<file path="src/rtl/aes_spi_frame_slave.sv">
// SPI slave framing cmd/data/key into a start/done handshake with an external AES core; result returned behind a start bit.
// AES_SPI_KEY_RETAIN_EN: key kept across frames and KEY phase only when command bit6 is set.

module aes_spi_frame_slave #(
    parameter int Nk       = 4,
    parameter int WAIT_MAX = 1023
) (
    input  logic              clk,
    input  logic              rst,
    input  logic              CS,
    input  logic              SDI,
    output logic              SDO,
    output logic              core_start,
    output logic              core_mode,
    output logic [127:0]      core_data,
    output logic [32*Nk-1:0]  core_key,
    input  logic              core_done,
    input  logic [127:0]      core_result,
    output logic              frame_err
);

    localparam int          KEY_BITS  = 32 * Nk;
    localparam logic [15:0] KEY_LAST  = 16'(KEY_BITS - 1);
    localparam logic [15:0] WAIT_LAST = 16'(WAIT_MAX - 1);

    typedef enum logic [3:0] {
        IDLE, CMD, DATA, KEY, START, WAIT, PRE, SHIFT, DONE
    } state_t;

    state_t              state, state_nx;
    logic [15:0]         cnt, cnt_nx;
    logic                mode, key_load, err;
    logic [127:0]        data_reg, out_sr;
    logic [KEY_BITS-1:0] key_reg;
    logic                frame_start, abort, timeout, key_phase, accept_done;

    assign frame_start = (state == IDLE) && !CS;
    assign abort       = CS && (state != IDLE) && (state != DONE);
    assign timeout     = (state == WAIT) && !core_done && (cnt == WAIT_LAST);
    assign accept_done = (state == WAIT) && core_done && !abort;

`ifdef AES_SPI_KEY_RETAIN_EN
    assign key_phase = key_load;
`else
    assign key_phase = 1'b1;
`endif

    // cnt restarts from zero on every state change, so each phase counts its own bits/cycles
    always_comb begin
        state_nx = state;
        case (state)
            IDLE:    if (!CS) state_nx = CMD;
            CMD:     if (cnt == 16'd6) state_nx = DATA;
            DATA:    if (cnt == 16'd127) state_nx = key_phase ? KEY : START;
            KEY:     if (cnt == KEY_LAST) state_nx = START;
            START:   state_nx = WAIT;
            WAIT:    if (core_done) state_nx = PRE;
                     else if (cnt == WAIT_LAST) state_nx = DONE;
            PRE:     state_nx = SHIFT;
            SHIFT:   if (cnt == 16'd127) state_nx = DONE;
            DONE:    if (CS) state_nx = IDLE;
            default: state_nx = IDLE;
        endcase
        if (abort) state_nx = IDLE;
        cnt_nx = (state_nx != state) ? 16'd0 : cnt + 16'd1;
    end

    always_ff @(posedge clk or posedge rst) begin
        if (rst) begin
            state <= IDLE;
            cnt   <= 16'd0;
        end else begin
            state <= state_nx;
            cnt   <= cnt_nx;
        end
    end

    always_ff @(posedge clk or posedge rst) begin
        if (rst) begin
            mode     <= 1'b0;
            key_load <= 1'b0;
            err      <= 1'b0;
            data_reg <= '0;
            key_reg  <= '0;
            out_sr   <= '0;
        end else begin
            if (frame_start) begin
                mode     <= SDI;
                key_load <= 1'b0;
                err      <= 1'b0;
`ifndef AES_SPI_KEY_RETAIN_EN
                key_reg  <= '0;
`endif
            end
            if (state == CMD && cnt == 16'd0) key_load <= SDI;
            if (state == DATA) data_reg <= {data_reg[126:0], SDI};
            if (state == KEY)  key_reg  <= {key_reg[KEY_BITS-2:0], SDI};
            if (accept_done)
                out_sr <= core_result;
            else if (state == SHIFT)
                out_sr <= {out_sr[126:0], 1'b0};
            if (timeout) err <= 1'b1;
            if (abort) begin
                err      <= 1'b1;
                data_reg <= '0;
                out_sr   <= '0;
            end
        end
    end

    // SDO launches on the falling edge so the master samples it on the following rising edge
    always_ff @(negedge clk or posedge rst) begin
        if (rst)
            SDO <= 1'b0;
        else
            SDO <= (state == PRE) || ((state == SHIFT) && out_sr[127]);
    end

    assign core_start = (state == START);
    assign core_mode  = mode;
    assign core_data  = data_reg;
    assign core_key   = key_reg;
    assign frame_err  = err;

endmodule

</file>
<file path="config.mk">
export PLATFORM = asap7
export DESIGN_NAME = aes_spi_frame_slave
export DESIGN_NICKNAME = d
export VERILOG_FILES = /design/src/rtl/aes_spi_frame_slave.sv
export SDC_FILE = /design/constraint.sdc
export NUM_CORES = 1
export LEC_CHECK = 0
export BUFFER_PORTS_ARGS = -buffer_cell BUFx2_ASAP7_75t_R
export CORE_UTILIZATION = 40
export CORNER = TC
export DETAILED_ROUTE_END_ITERATION = 10
export SYNTH_ARGS = -nofsm -noshare
export SYNTH_HDL_FRONTEND = slang
export SYNTH_SLANG_ARGS = --single-unit
</file>
<file path="constraint.sdc">
# times in ps, capacitances in fF
create_clock -name clk -period 2130 [get_ports clk]
set_clock_uncertainty 10 [all_clocks]
set_input_delay 213 -clock clk [delete_from_list [all_inputs] [get_ports clk]]
set_output_delay 213 -clock clk [all_outputs]
set_load 2 [all_outputs]
</file>
Word level (Yosys, flattened, before mapping):

Index checks and enable logic that the tools add are counted.

* flip-flop bits (word level): 407
* bits of input ports: 133
* output and inout port bits: 260

* add/subtract/negate cells: 1
* equal/unequal tests: 13
* mux-type cells: 21
* reductions and logical operators: 18

Operators by type and width (number)
* two-way mux 128 bit: 7
* two-way mux 4 bit: 9
* case mux 4 bit (9 select lines): 1
* adder 16 x 1 -> 16 bit (second input constant): 1
* equality test 16 x 10 -> 1 bit (second input constant): 1
* equality test 16 x 3 -> 1 bit (second input constant): 1
* equality test 16 x 7 -> 1 bit (second input constant): 1
* equality test 4 x 3 -> 1 bit (second input constant): 4
* two-way mux 16 bit: 1
* equality test 4 x 2 -> 1 bit (second input constant): 2
* logical AND 1 bit: 8
* nonzero test 3 bit: 2
* equality test 4 x 1 -> 1 bit (second input constant): 1
* equality test 4 bit (second input constant): 1
* logical NOT 4 bit: 1
* != test 4 bit: 1
* != test 4 bit (second input constant): 1
* nonzero test 2 bit: 2
* nonzero test 4 bit: 1
* logical NOT 1 bit: 3
* two-way mux 1 bit: 3
* logical OR 1 bit: 1

Logic depth before layout (Yosys ltp):

Gate-level depths: netlist of the first run.

* depth after elaboration: 7
* gate-level depth with buffers: 10
* gate-level depth less buffers: 7

==> results of run 1 <==
report_power, final:
group / internal [uW] / total (uW) / switching (uW) / leakage (uW)
logic: 81.8 / 185 / 103 / 0.179
clock network: 91.9 / 172 / 79.9 / 0.0148
registers: 241 / 282 / 40.4 / 0.0619
total: 415 / 638 / 223 / 0.255
routing by layer:
layer / part of all wire (%) / routed length [um] / global-route usage (%) / up-vias
M6: 0 / 0 / 0 / 0
M1: - / - / - / 7202
M3: 46 / 2970 / 16.9 / 1175
M2: 39 / 2490 / 22.5 / 11400
M7: 0 / 0 / 0 / -
M5: 4.0 / 255 / 2.17 / 0
M4: 11 / 704 / 3.47 / 253
critical path: stages (launching register included):
cell,delay [ps]
DFFASRHQNx1,55
INVx1,11
BUFx2,21
cell families after synthesis:
| group | Yosys count | share of synthesized area (%) |
|---|---|---|
| buf+inv | 434 | 8.55 |
| flops | 407 | 54.5 |
| xor+xnor | 7 | 0.407 |
| other cells | 1 | 0.0154 |
| compound gates | 534 | 21.9 |
| simple gates | 464 | 14.6 |
per-stage QoR:
stage	util (%)	std cells
floorplan	-	2253
global placement	46.5	2746
detailed placement	46.5	2746
CTS	47.9	2788
global route	47.9	2789
finish	47.9	2789
final cells by class:
type	count	area share (%)
Sequential cell	407	45.8
Multi-Input combinational cell	1005	31.1
Timing Repair Buffer	411	9.29
Tie cell	407	5.28
Inverter	270	3.55
Clock buffer	37	2.78
Tap cell	246	2.13
Clock inverter	6	0.125
path summary, 6_finish.rpt:
kind / startpoint / endpoint / slack [ps] / cells past startpoint
hold reg to reg: out_sr[111] / out_sr[111] / 46 / 1
setup / recovery: SDO / SDO / 647 / 2
setup reg to reg: state[2] / SDO / 824 / 3
hold / removal: out_sr[111] / out_sr[111] / 46 / 1
max in group asynchronous: rst / SDO / 889 / 2
min in group asynchronous: rst / core_data[9] / 117 / 2
cells in the final DEF (no fill, tap or decap), types with 12 or more instances in the layout:
master,count
AO32x1,129
DFFASRHQNx1,407
AO21x1,137
BUFx2,396
INVx1,267
OA211x2,127
AOI22x1,128
TIEHIx1,407
AND3x1,12
AND4x1,12
BUFx16f,22
OR3x1,13
AND2x2,137
NAND2x1,266
sequential cells by signal, indices dropped and copies added, names as in the netlist:
register and count:
core_data 128, frame_err 1, core_key 128, SDO 1, state 4, out_sr 128
cnt 16, core_mode 1
==> impl_results.md, run 1 <==
* Status: finished with violations
* Failing checks: slew limit
* Die Area at about 800 um^2
* Num Clock Sinks at slightly above 400
* Synth Warn # at 1
* First-pass detailed-route iteration total at 4
* H-tree depth at 1
* N_diodes at 0
* Hpwl dp at 4150 um
* Seq/Total Area, Yosys at ~54%
* Syn avg cell area at around 0.15 um^2
* Fraction of registers with async set/reset at 100%
* Post-route ant nets at 0
* CTS tree: built
* Fin nets at 2660
* Multi-input gate area at between 100 and 150 um^2
* Skew-Pair Late Insertion Delay at 95 ps
* Maxcap violations at 0
* Yosys reg bits at around 410
* WL/cell at around 2.3 um
* GP Congestion at ~0.55
* Synth-to-layout area growth at 19.0%
* Synth top area share at 54.5%
* Max-slew violation count at around 320
* Clock root cell: BUFx8
* Tot GR Track Use at a little under a tenth
* Peak VDD IR at around 0.00097 V
* Hold WC Path Type: reg -> reg
* Post-CTS setup buffer count at 0
* DRC Markers at 0
* Initial DRC count at between 600 and 700
* Post-CTS Resized at 0
* Via density at 7.19
* Total wire length at ~6400 um
* Required @ worst endpoint at between 1500 and 2000 ps
* Seq. cell area at approximately 150 um^2
* Top-count cell post-synth: DFFASRHQNx1
* Io pins at ~390
* Starting Density at between 40% and 50%
* Synthesized area at 283 um^2
* First-pass GRT wire length at between 10000 and 15000 um
* PortBufs at 392
* Top cells by count, synth: DFFASRHQNx1, INVx1, NAND2x1
* CP Capture Type: output pin
* Critical Path AT at 1260 ps
* Setup TNS after final layout at 0 ps
* Placement Setup Slack at 757 ps
* Worst slew pin tran at approximately 400 ps
* RSZ-0062 raised after global routing: no
* Core area at roughly 700 um^2
* Share of post-route cells with drive strength above 1 at ~30%
* Finish-stage setup viols at 0
* Final instance area at 337 um^2
* FP Rows at between 90 and 100
* Via Count at 20100
* Crit-path max FO at 1
* Synthesized instance count at 1847
* Final hold violations at 0
* Die width at around 29 um
* Worst setup margin at approximately 650 ps
* Bufs on Longest Clock Path at 3
* Yosys cell types at 33
* Pleak at between 0.2 and 0.3 uW
* Synth area leaders: DFFASRHQNx1, NAND2x1, AOI22x1
* Aggregate global routing overflow at 0
* Die height at ~29 um
* Worst Setup Start Kind: register
* Worst-path clk slew at between 15 and 20 ps
* Final hold slack at between 40 and 50 ps
* Largest area contributor in the netlist: DFFASRHQNx1
* Pin count of the biggest net entering global routing at 136
* Critical path type: reg -> out
* Placed Instance Area at around 330 um^2
* Headroom to the max-slew limit at -25.5%
* CTS Buf Count at 24
* Hold Buf Count CTS at 0
* PwrDens at 1890 mW/mm^2
* Top FF cell, synth: DFFASRHQNx1
* Total power at about 640 uW
* Vias in the first global route at 18000
* Fillcell total at between 3000 and 4000
Note: power is estimated with default switching activity, not from simulation.
==> run 2: changes to the inputs <==
- ABC_AREA: default -> 1
- clock period: 2130 -> 1270 ps (I/O delays scaled with it)
==> run 2 against run 1 <==
  * Largest cell class unchanged
  * Combinational power increased to 3.1 times the previous value
  * Highest routed layer unchanged
  * Sequential power is 39% higher
  * The flow still finishes with violations (slew limit)
  * Flip-flop and latch count is the same
  * Critical endpoint unchanged
==> impl_results.md, run 2 <==
* Synth top area share at 55.9% (was 54.5%)
* Post-CTS setup buffer count at 0 (unchanged)
* CTS tree: built (unchanged)
* Top cells by count, synth: INVx1, DFFASRHQNx1, AO21x1 (was DFFASRHQNx1, INVx1, NAND2x1)
* Vias in the first global route at 17400 (was 18000)
* Post-Route Utilization at 48.6% (was 47.9%)
* Synthesized instance count at 1859 (was 1847)
* Top FF cell, synth: DFFASRHQNx1 (unchanged)
* H-tree depth at 1 (unchanged)
* Critical Path AT at 840 ps (was 1260 ps)
* Simple-Gate Fraction of Synth Area at 9.00% (was 14.6%)
* Synth area leaders: DFFASRHQNx1, OA21x2, AO21x1 (was DFFASRHQNx1, NAND2x1, AOI22x1)
* Die width at 28.3 um (was 28.6 um)
* Synth Warn # at 1 (unchanged)
* Core area at 679 um^2 (was 703 um^2)
* Finish-stage setup viols at 0 (unchanged)
* Die height at 28.3 um (was 28.6 um)
* Crit-path max FO at 1 (unchanged)
* Pleak at 0.236 uW (was 0.255 uW)
* R2R Path End: SDO (unchanged)
* Yosys reg bits at 407 (unchanged)
* Headroom to the max-slew limit at -22.0% (was -25.5%)
* R2r startpoint: state[2] (unchanged)
* Via density at 6.96 (was 7.19)
* Worst slew pin tran at 390 ps (was 402 ps)
* Maxcap violations at 0 (unchanged)
* Logic pwr share at 46.2% (was 28.9%)
* Seq. cell area at 154 um^2 (unchanged)
* Starting Density at 40.7% (was 40.3%)
* CTS Buf Count at 23 (was 24)
* Post-route ant nets at 0 (unchanged)
* Pin count of the biggest net entering global routing at 155 (was 136)
* FP Rows at 96 (was 98)
* Io pins at 393 (unchanged)
* Synth-to-layout area growth at 19.5% (was 19.0%)
* Fin nets at 2684 (was 2660)
* Post-CTS Resized at 0 (unchanged)
* N_diodes at 0 (unchanged)
* Synthesized area at 276 um^2 (was 283 um^2)
* Yosys cell types at 35 (was 33)
* Dpl cells at 2766 (was 2746)
* R2R setup slack at 446 ps (was 824 ps)
* Main combinational cell family by area after synthesis: compound AO/OA/AOI/OAI gates (unchanged)
* Failing checks: slew limit (unchanged)
* Multi-input gate area at 91.9 um^2 (was 105 um^2)
* Most frequent cells in the layout: DFFASRHQNx1, TIEHIx1, INVx1 (was DFFASRHQNx1, TIEHIx1, BUFx2)
* Critical path type: reg -> out (unchanged)
* Crit path from: SDO (unchanged)
* Clock Power Share at 22.5% (was 26.9%)
* CP Capture Type: output pin (unchanged)
* DRC Markers at 0 (unchanged)
* Peak VDD IR at 0.00197 V (was 0.000965 V)
* Cell-internal power at 771 uW (was 415 uW)
* Syn avg cell area at 0.148 um^2 (was 0.153 um^2)
* R2r worst-path depth at 5 (was 3)
* Hpwl dp at 4060 um (was 4150 um)
* PortBufs at 392 (unchanged)
* Flop pwr share at 31.3% (was 44.1%)
* WL/cell at 2.19 um (was 2.30 um)
* Largest area contributor in the netlist: DFFASRHQNx1 (unchanged)
* Share of post-route cells with drive strength above 1 at 28.9% (was 29.4%)
* Skew-Pair Late Insertion Delay at 97 ps (was 95 ps)
* Tot GR Track Use at 8.95% (was 9.08%)
* First-pass GRT wire length at 9500 um (was 10000 um)
* Post-synthesis adder-cell area fraction at 0% (unchanged)
* Switching fraction of total power at 38.6% (was 34.9%)
* Aggregate global routing overflow at 0 (unchanged)
* Max-slew violation count at 114 (was 315)
* Die Area at 799 um^2 (was 818 um^2)
* Final hold slack at 32.8 ps (was 46.1 ps)
* Worst-path clk slew at 18 ps (was 16 ps)
* RSZ-0062 raised after global routing: no (unchanged)
* Worst setup path end: SDO (unchanged)
* Via Count at 19500 (was 20100)
* Hold Buf Count CTS at 0 (unchanged)
* Final hold violations at 0 (unchanged)
* Fraction of registers with async set/reset at 100% (unchanged)
* Bufs on Longest Clock Path at 3 (unchanged)
* Clock root cell: BUFx8 (unchanged)
* First-pass detailed-route iteration total at 4 (unchanged)
* Required @ worst endpoint at 1133 ps (was 1907 ps)
* Hold WC Path Type: in -> async (was reg -> reg)
* Initial DRC count at 797 (was 674)
* Setup TNS after final layout at 0 ps (unchanged)
* Fillcell total at 3584 (was 3517)
* Status: finished with violations (unchanged)
* Seq/Total Area, Yosys at 55.9% (was 54.5%)
* Total wire length at 6140 um (was 6420 um)
* Final std cells w/o fill at 2807 (was 2789)
* Num Clock Sinks at 407 (unchanged)
* Xor/xnor share of the synthesized area at 0.819% (was 0.407%)
* Worst Setup Start Kind: register (unchanged)
* Compound-Gate Fraction of Synth Area at 23.5% (was 21.9%)
* Top-count cell post-synth: INVx1 (was DFFASRHQNx1)
* Total power at 1250 uW (was 638 uW)
* GP Congestion at 0.552 (was 0.545)
* Switch Pwr at 484 uW (was 223 uW)
* PwrDens at 3810 mW/mm^2 (was 1890 mW/mm^2)
==> run 2: power by group through the flow <==
stage | logic, uW | registers (uW) | clock network (uW)
5_1_grt | 611 | 395 | 297
4_1_cts | 578 | 393 | 287
2_1_floorplan | 571 | 394 | 0.343
3_5_place_dp | 576 | 399 | 0.343
6_report | 580 | 392 | 282
3_3_place_gp | 572 | 399 | 0.343
==> run 2: worst min-delay path by stage <==
stage / start / end
after CTS: core_result[0] / out_sr[0]
after detailed placement: out_sr[125] / out_sr[125]
after global routing: rst / core_key[127]
after global placement: out_sr[125] / out_sr[125]
final: rst / core_key[127]
after floorplan: out_sr[125] / out_sr[125]
==> run 2: metal layers <==
| layer | global-route usage (%) | up-vias | routed length [um] |
|---|---|---|---|
| M1 | - | 7086 | - |
| M3 | 17.1 | 1292 | 2860 |
| M2 | 22.3 | 10900 | 2350 |
| M4 | 2.88 | 224 | 703 |
| M7 | 0 | - | 0 |
| M6 | 0 | 0 | 0 |
| M5 | 2.01 | 0 | 232 |
==> run 2: cell families (layout without fill, tap and decap cells) <==
logic type,Yosys count,after routing
flops,407,407
simple gates,239,239
xor+xnor,14,14
buf+inv,558,859
other cells,1,407
compound gates,640,640
==> run 2: worst max-delay path: stages (launching register included) <==
cell,delay [ps]
DFFASRHQNx1,55
INVx1,18
BUFx2,25
==> run 2: metrics by stage <==
| step | setup slack [ps] | cell area [um^2] |
|---|---|---|
| 2_1_floorplan | 130 | 294 |
| 6_report | 293 | 330 |
| 5_1_grt | 281 | 330 |
| 3_3_place_gp | 400 | 320 |
| 4_1_cts | 284 | 329 |
| 3_5_place_dp | 400 | 320 |
==> run 2: layout make-up <==
type,count,share of cell area [%]
clock inverters,3,0.133
inverters,412,5.55
multi-input cells,893,27.9
tie cells,407,5.40
repair buffers,406,9.29
flip-flops and latches,407,46.8
well taps,241,2.13
clock buffers,38,2.80
==> run 3: changes to the inputs <==
- clock period: 1270 -> 895 ps (I/O delays scaled with it)
==> run 3 against run 2 <==
  * Worst setup slack worse by 150 ps
  * Worst hold slack worse by 22 ps
  * Critical path type unchanged
  * Clock power is 48% higher
  * Sequential power is 42% higher
  * Highest routed layer unchanged
  * Critical endpoint unchanged
  * The flow still finishes with violations (slew limit)
==> impl_results.md, run 3 (synthesis gave the netlist of run 2 again) <==
* Num Clock Sinks at 407 (unchanged)
* CTS tree: built (unchanged)
* Final hold violations at 0 (unchanged)
* Post-route ant nets at 0 (unchanged)
* First-pass GRT wire length at 9570 um (was 9500 um)
* Maxcap violations at 0 (unchanged)
* Peak VDD IR at 0.00331 V (was 0.00197 V)
* Crit-path max FO at 1 (unchanged)
* Die Area at 799 um^2 (unchanged)
* Switching fraction of total power at 38.4% (was 38.6%)
* Tot GR Track Use at 8.97% (was 8.95%)
* Initial DRC count at 737 (was 797)
* H-tree depth at 1 (unchanged)
* Max-slew violation count at 36 (was 114)
* Fillcell total at 3555 (was 3584)
* Post-CTS setup buffer count at 0 (unchanged)
* Pleak at 0.238 uW (was 0.236 uW)
* CP Capture Type: output pin (unchanged)
* Synth-to-layout area growth at 19.9% (was 19.5%)
* Logic pwr share at 45.9% (was 46.2%)
* Clock Power Share at 23.1% (was 22.5%)
* Fin nets at 2690 (was 2684)
* Most frequent cells in the layout: DFFASRHQNx1, TIEHIx1, INVx1 (unchanged)
* Share of post-route cells with drive strength above 1 at 29.1% (was 28.9%)
* Critical path type: reg -> out (unchanged)
* Core area at 679 um^2 (unchanged)
* FP Rows at 96 (unchanged)
* Slowest stage delay, CP at 54 ps (was 55 ps)
* PwrDens at 5440 mW/mm^2 (was 3810 mW/mm^2)
* Cell-internal power at 1110 uW (was 771 uW)
* First-pass detailed-route iteration total at 6 (was 4)
* Hpwl dp at 4050 um (was 4060 um)
* Pin count of the biggest net entering global routing at 131 (was 155)
* CTS Buf Count at 24 (was 23)
* Total power at 1800 uW (was 1250 uW)
* Skew-Pair Late Insertion Delay at 99 ps (was 97 ps)
* Crit-path cells: INVx1 -> BUFx2 (unchanged)
* Failing checks: slew limit (unchanged)
* Finish-stage setup viols at 0 (unchanged)
* Die width at 28.3 um (unchanged)
* Post-CTS Resized at 0 (unchanged)
* Status: finished with violations (unchanged)
* Slowest-stage cell, CP: DFFASRHQNx1 (unchanged)
* Io pins at 393 (unchanged)
* Hold WC Path Type: in -> reg (was in -> async)
* Worst slew pin tran at 350 ps (was 390 ps)
* Setup TNS after final layout at 0 ps (unchanged)
* Critical Path AT at 654 ps (was 840 ps)
* WL/cell at 2.19 um (about the same)
* Total wire length at 6150 um (was 6140 um)
* Required @ worst endpoint at 796 ps (was 1133 ps)
* Via density at 6.93 (was 6.96)
* Switch Pwr at 691 uW (was 484 uW)
* Flop pwr share at 31.0% (was 31.3%)
* Worst-path clk slew at 18 ps (about the same)
* Bufs on Longest Clock Path at 3 (unchanged)
* Worst Setup Start Kind: register (unchanged)
* Worst min-delay path startpoint: core_result[126]
* Clock root cell: BUFx8 (unchanged)
* Headroom to the max-slew limit at -9.43% (was -22.0%)
* N_diodes at 0 (unchanged)
* Crit path from: SDO (unchanged)
* GP Congestion at 0.547 (was 0.552)
* Aggregate global routing overflow at 0 (unchanged)
* R2r startpoint: state[1] (was state[2])
* RSZ-0062 raised after global routing: no (unchanged)
* Vias in the first global route at 17600 (was 17400)
* Via Count at 19500 (about the same)
* Die height at 28.3 um (unchanged)
* DRC Markers at 0 (unchanged)
* PortBufs at 392 (unchanged)
* Starting Density at 40.7% (unchanged)
[run 3: cell count changes in the layout (fill, tap and decap cells not counted), moves of 2 or more]
cell     before  now
BUFx10        7    4
BUFx3         6    9
BUFx16f      20   22
BUFx2       397  399
[run 3: what timing repair did]
action | CTS | global route
endpoints found under the hold margin | 52 | 0
hold buffers | 2 | 0
setup endpoints to repair | 0 | 0
[run 3: area by class of cell]
class	count	area (um^2)	area share [%]
Inverter	412	18.3	5.53
Timing Repair Buffer	411	31.3	9.45
Clock buffer	39	9.64	2.91
Multi-Input combinational cell	893	91.9	27.8
Sequential cell	407	154	46.6
Tie cell	407	17.8	5.38
Tap cell	241	7.03	2.12
Clock inverter	5	0.656	0.198
[run 3: critical path, delay by kind of cell (launching register included)]
kind     cells  cell delay, ps
flops        1              54
buf+inv      2              44
[run 3: worst paths after layout]
kind                                end  slack (ps)  cells after the start
min                         out_sr[126]          11                      3
min reg2reg                 out_sr[126]          48                      1
max reg2reg                 out_sr[113]         217                      8
max in group asynchronous           SDO         384                      3
min in group asynchronous  core_key[24]          15                      3
max                                 SDO         141                      2
[run 3: power groups by stage]
stage | clock, uW | combinational (uW) | sequential, uW
after floorplan | 0.487 | 810 | 559
after global placement | 0.487 | 811 | 566
after detailed placement | 0.487 | 819 | 566
after CTS | 423 | 821 | 558
after global routing | 439 | 871 | 561
final | 416 | 826 | 557
[run 3: per-stage QoR]
stage	instance area, um^2	worst slack, ps	std cells	util (%)	hold slack, ps
2_1_floorplan	294	75.5	2265	-	46.3
3_3_place_gp	320	251	2768	47.1	48.3
3_5_place_dp	320	249	2768	47.1	48.1
4_1_cts	330	132	2813	48.6	3.58
5_1_grt	331	130	2815	48.7	6.42
6_report	331	141	2815	48.7	11.1
[run 3: per-layer routing]
metal | track usage, % | routed length, um | part of all wire [%] | vias up
M1 | - | - | - | 7105
M2 | 22.1 | 2360 | 38 | 11000
M3 | 17.4 | 2910 | 47 | 1177
M4 | 2.91 | 655 | 11 | 241
M5 | 1.85 | 223 | 3.6 | 0
M6 | 0 | 0 | 0 | 0
M7 | 0 | 0 | 0 | -
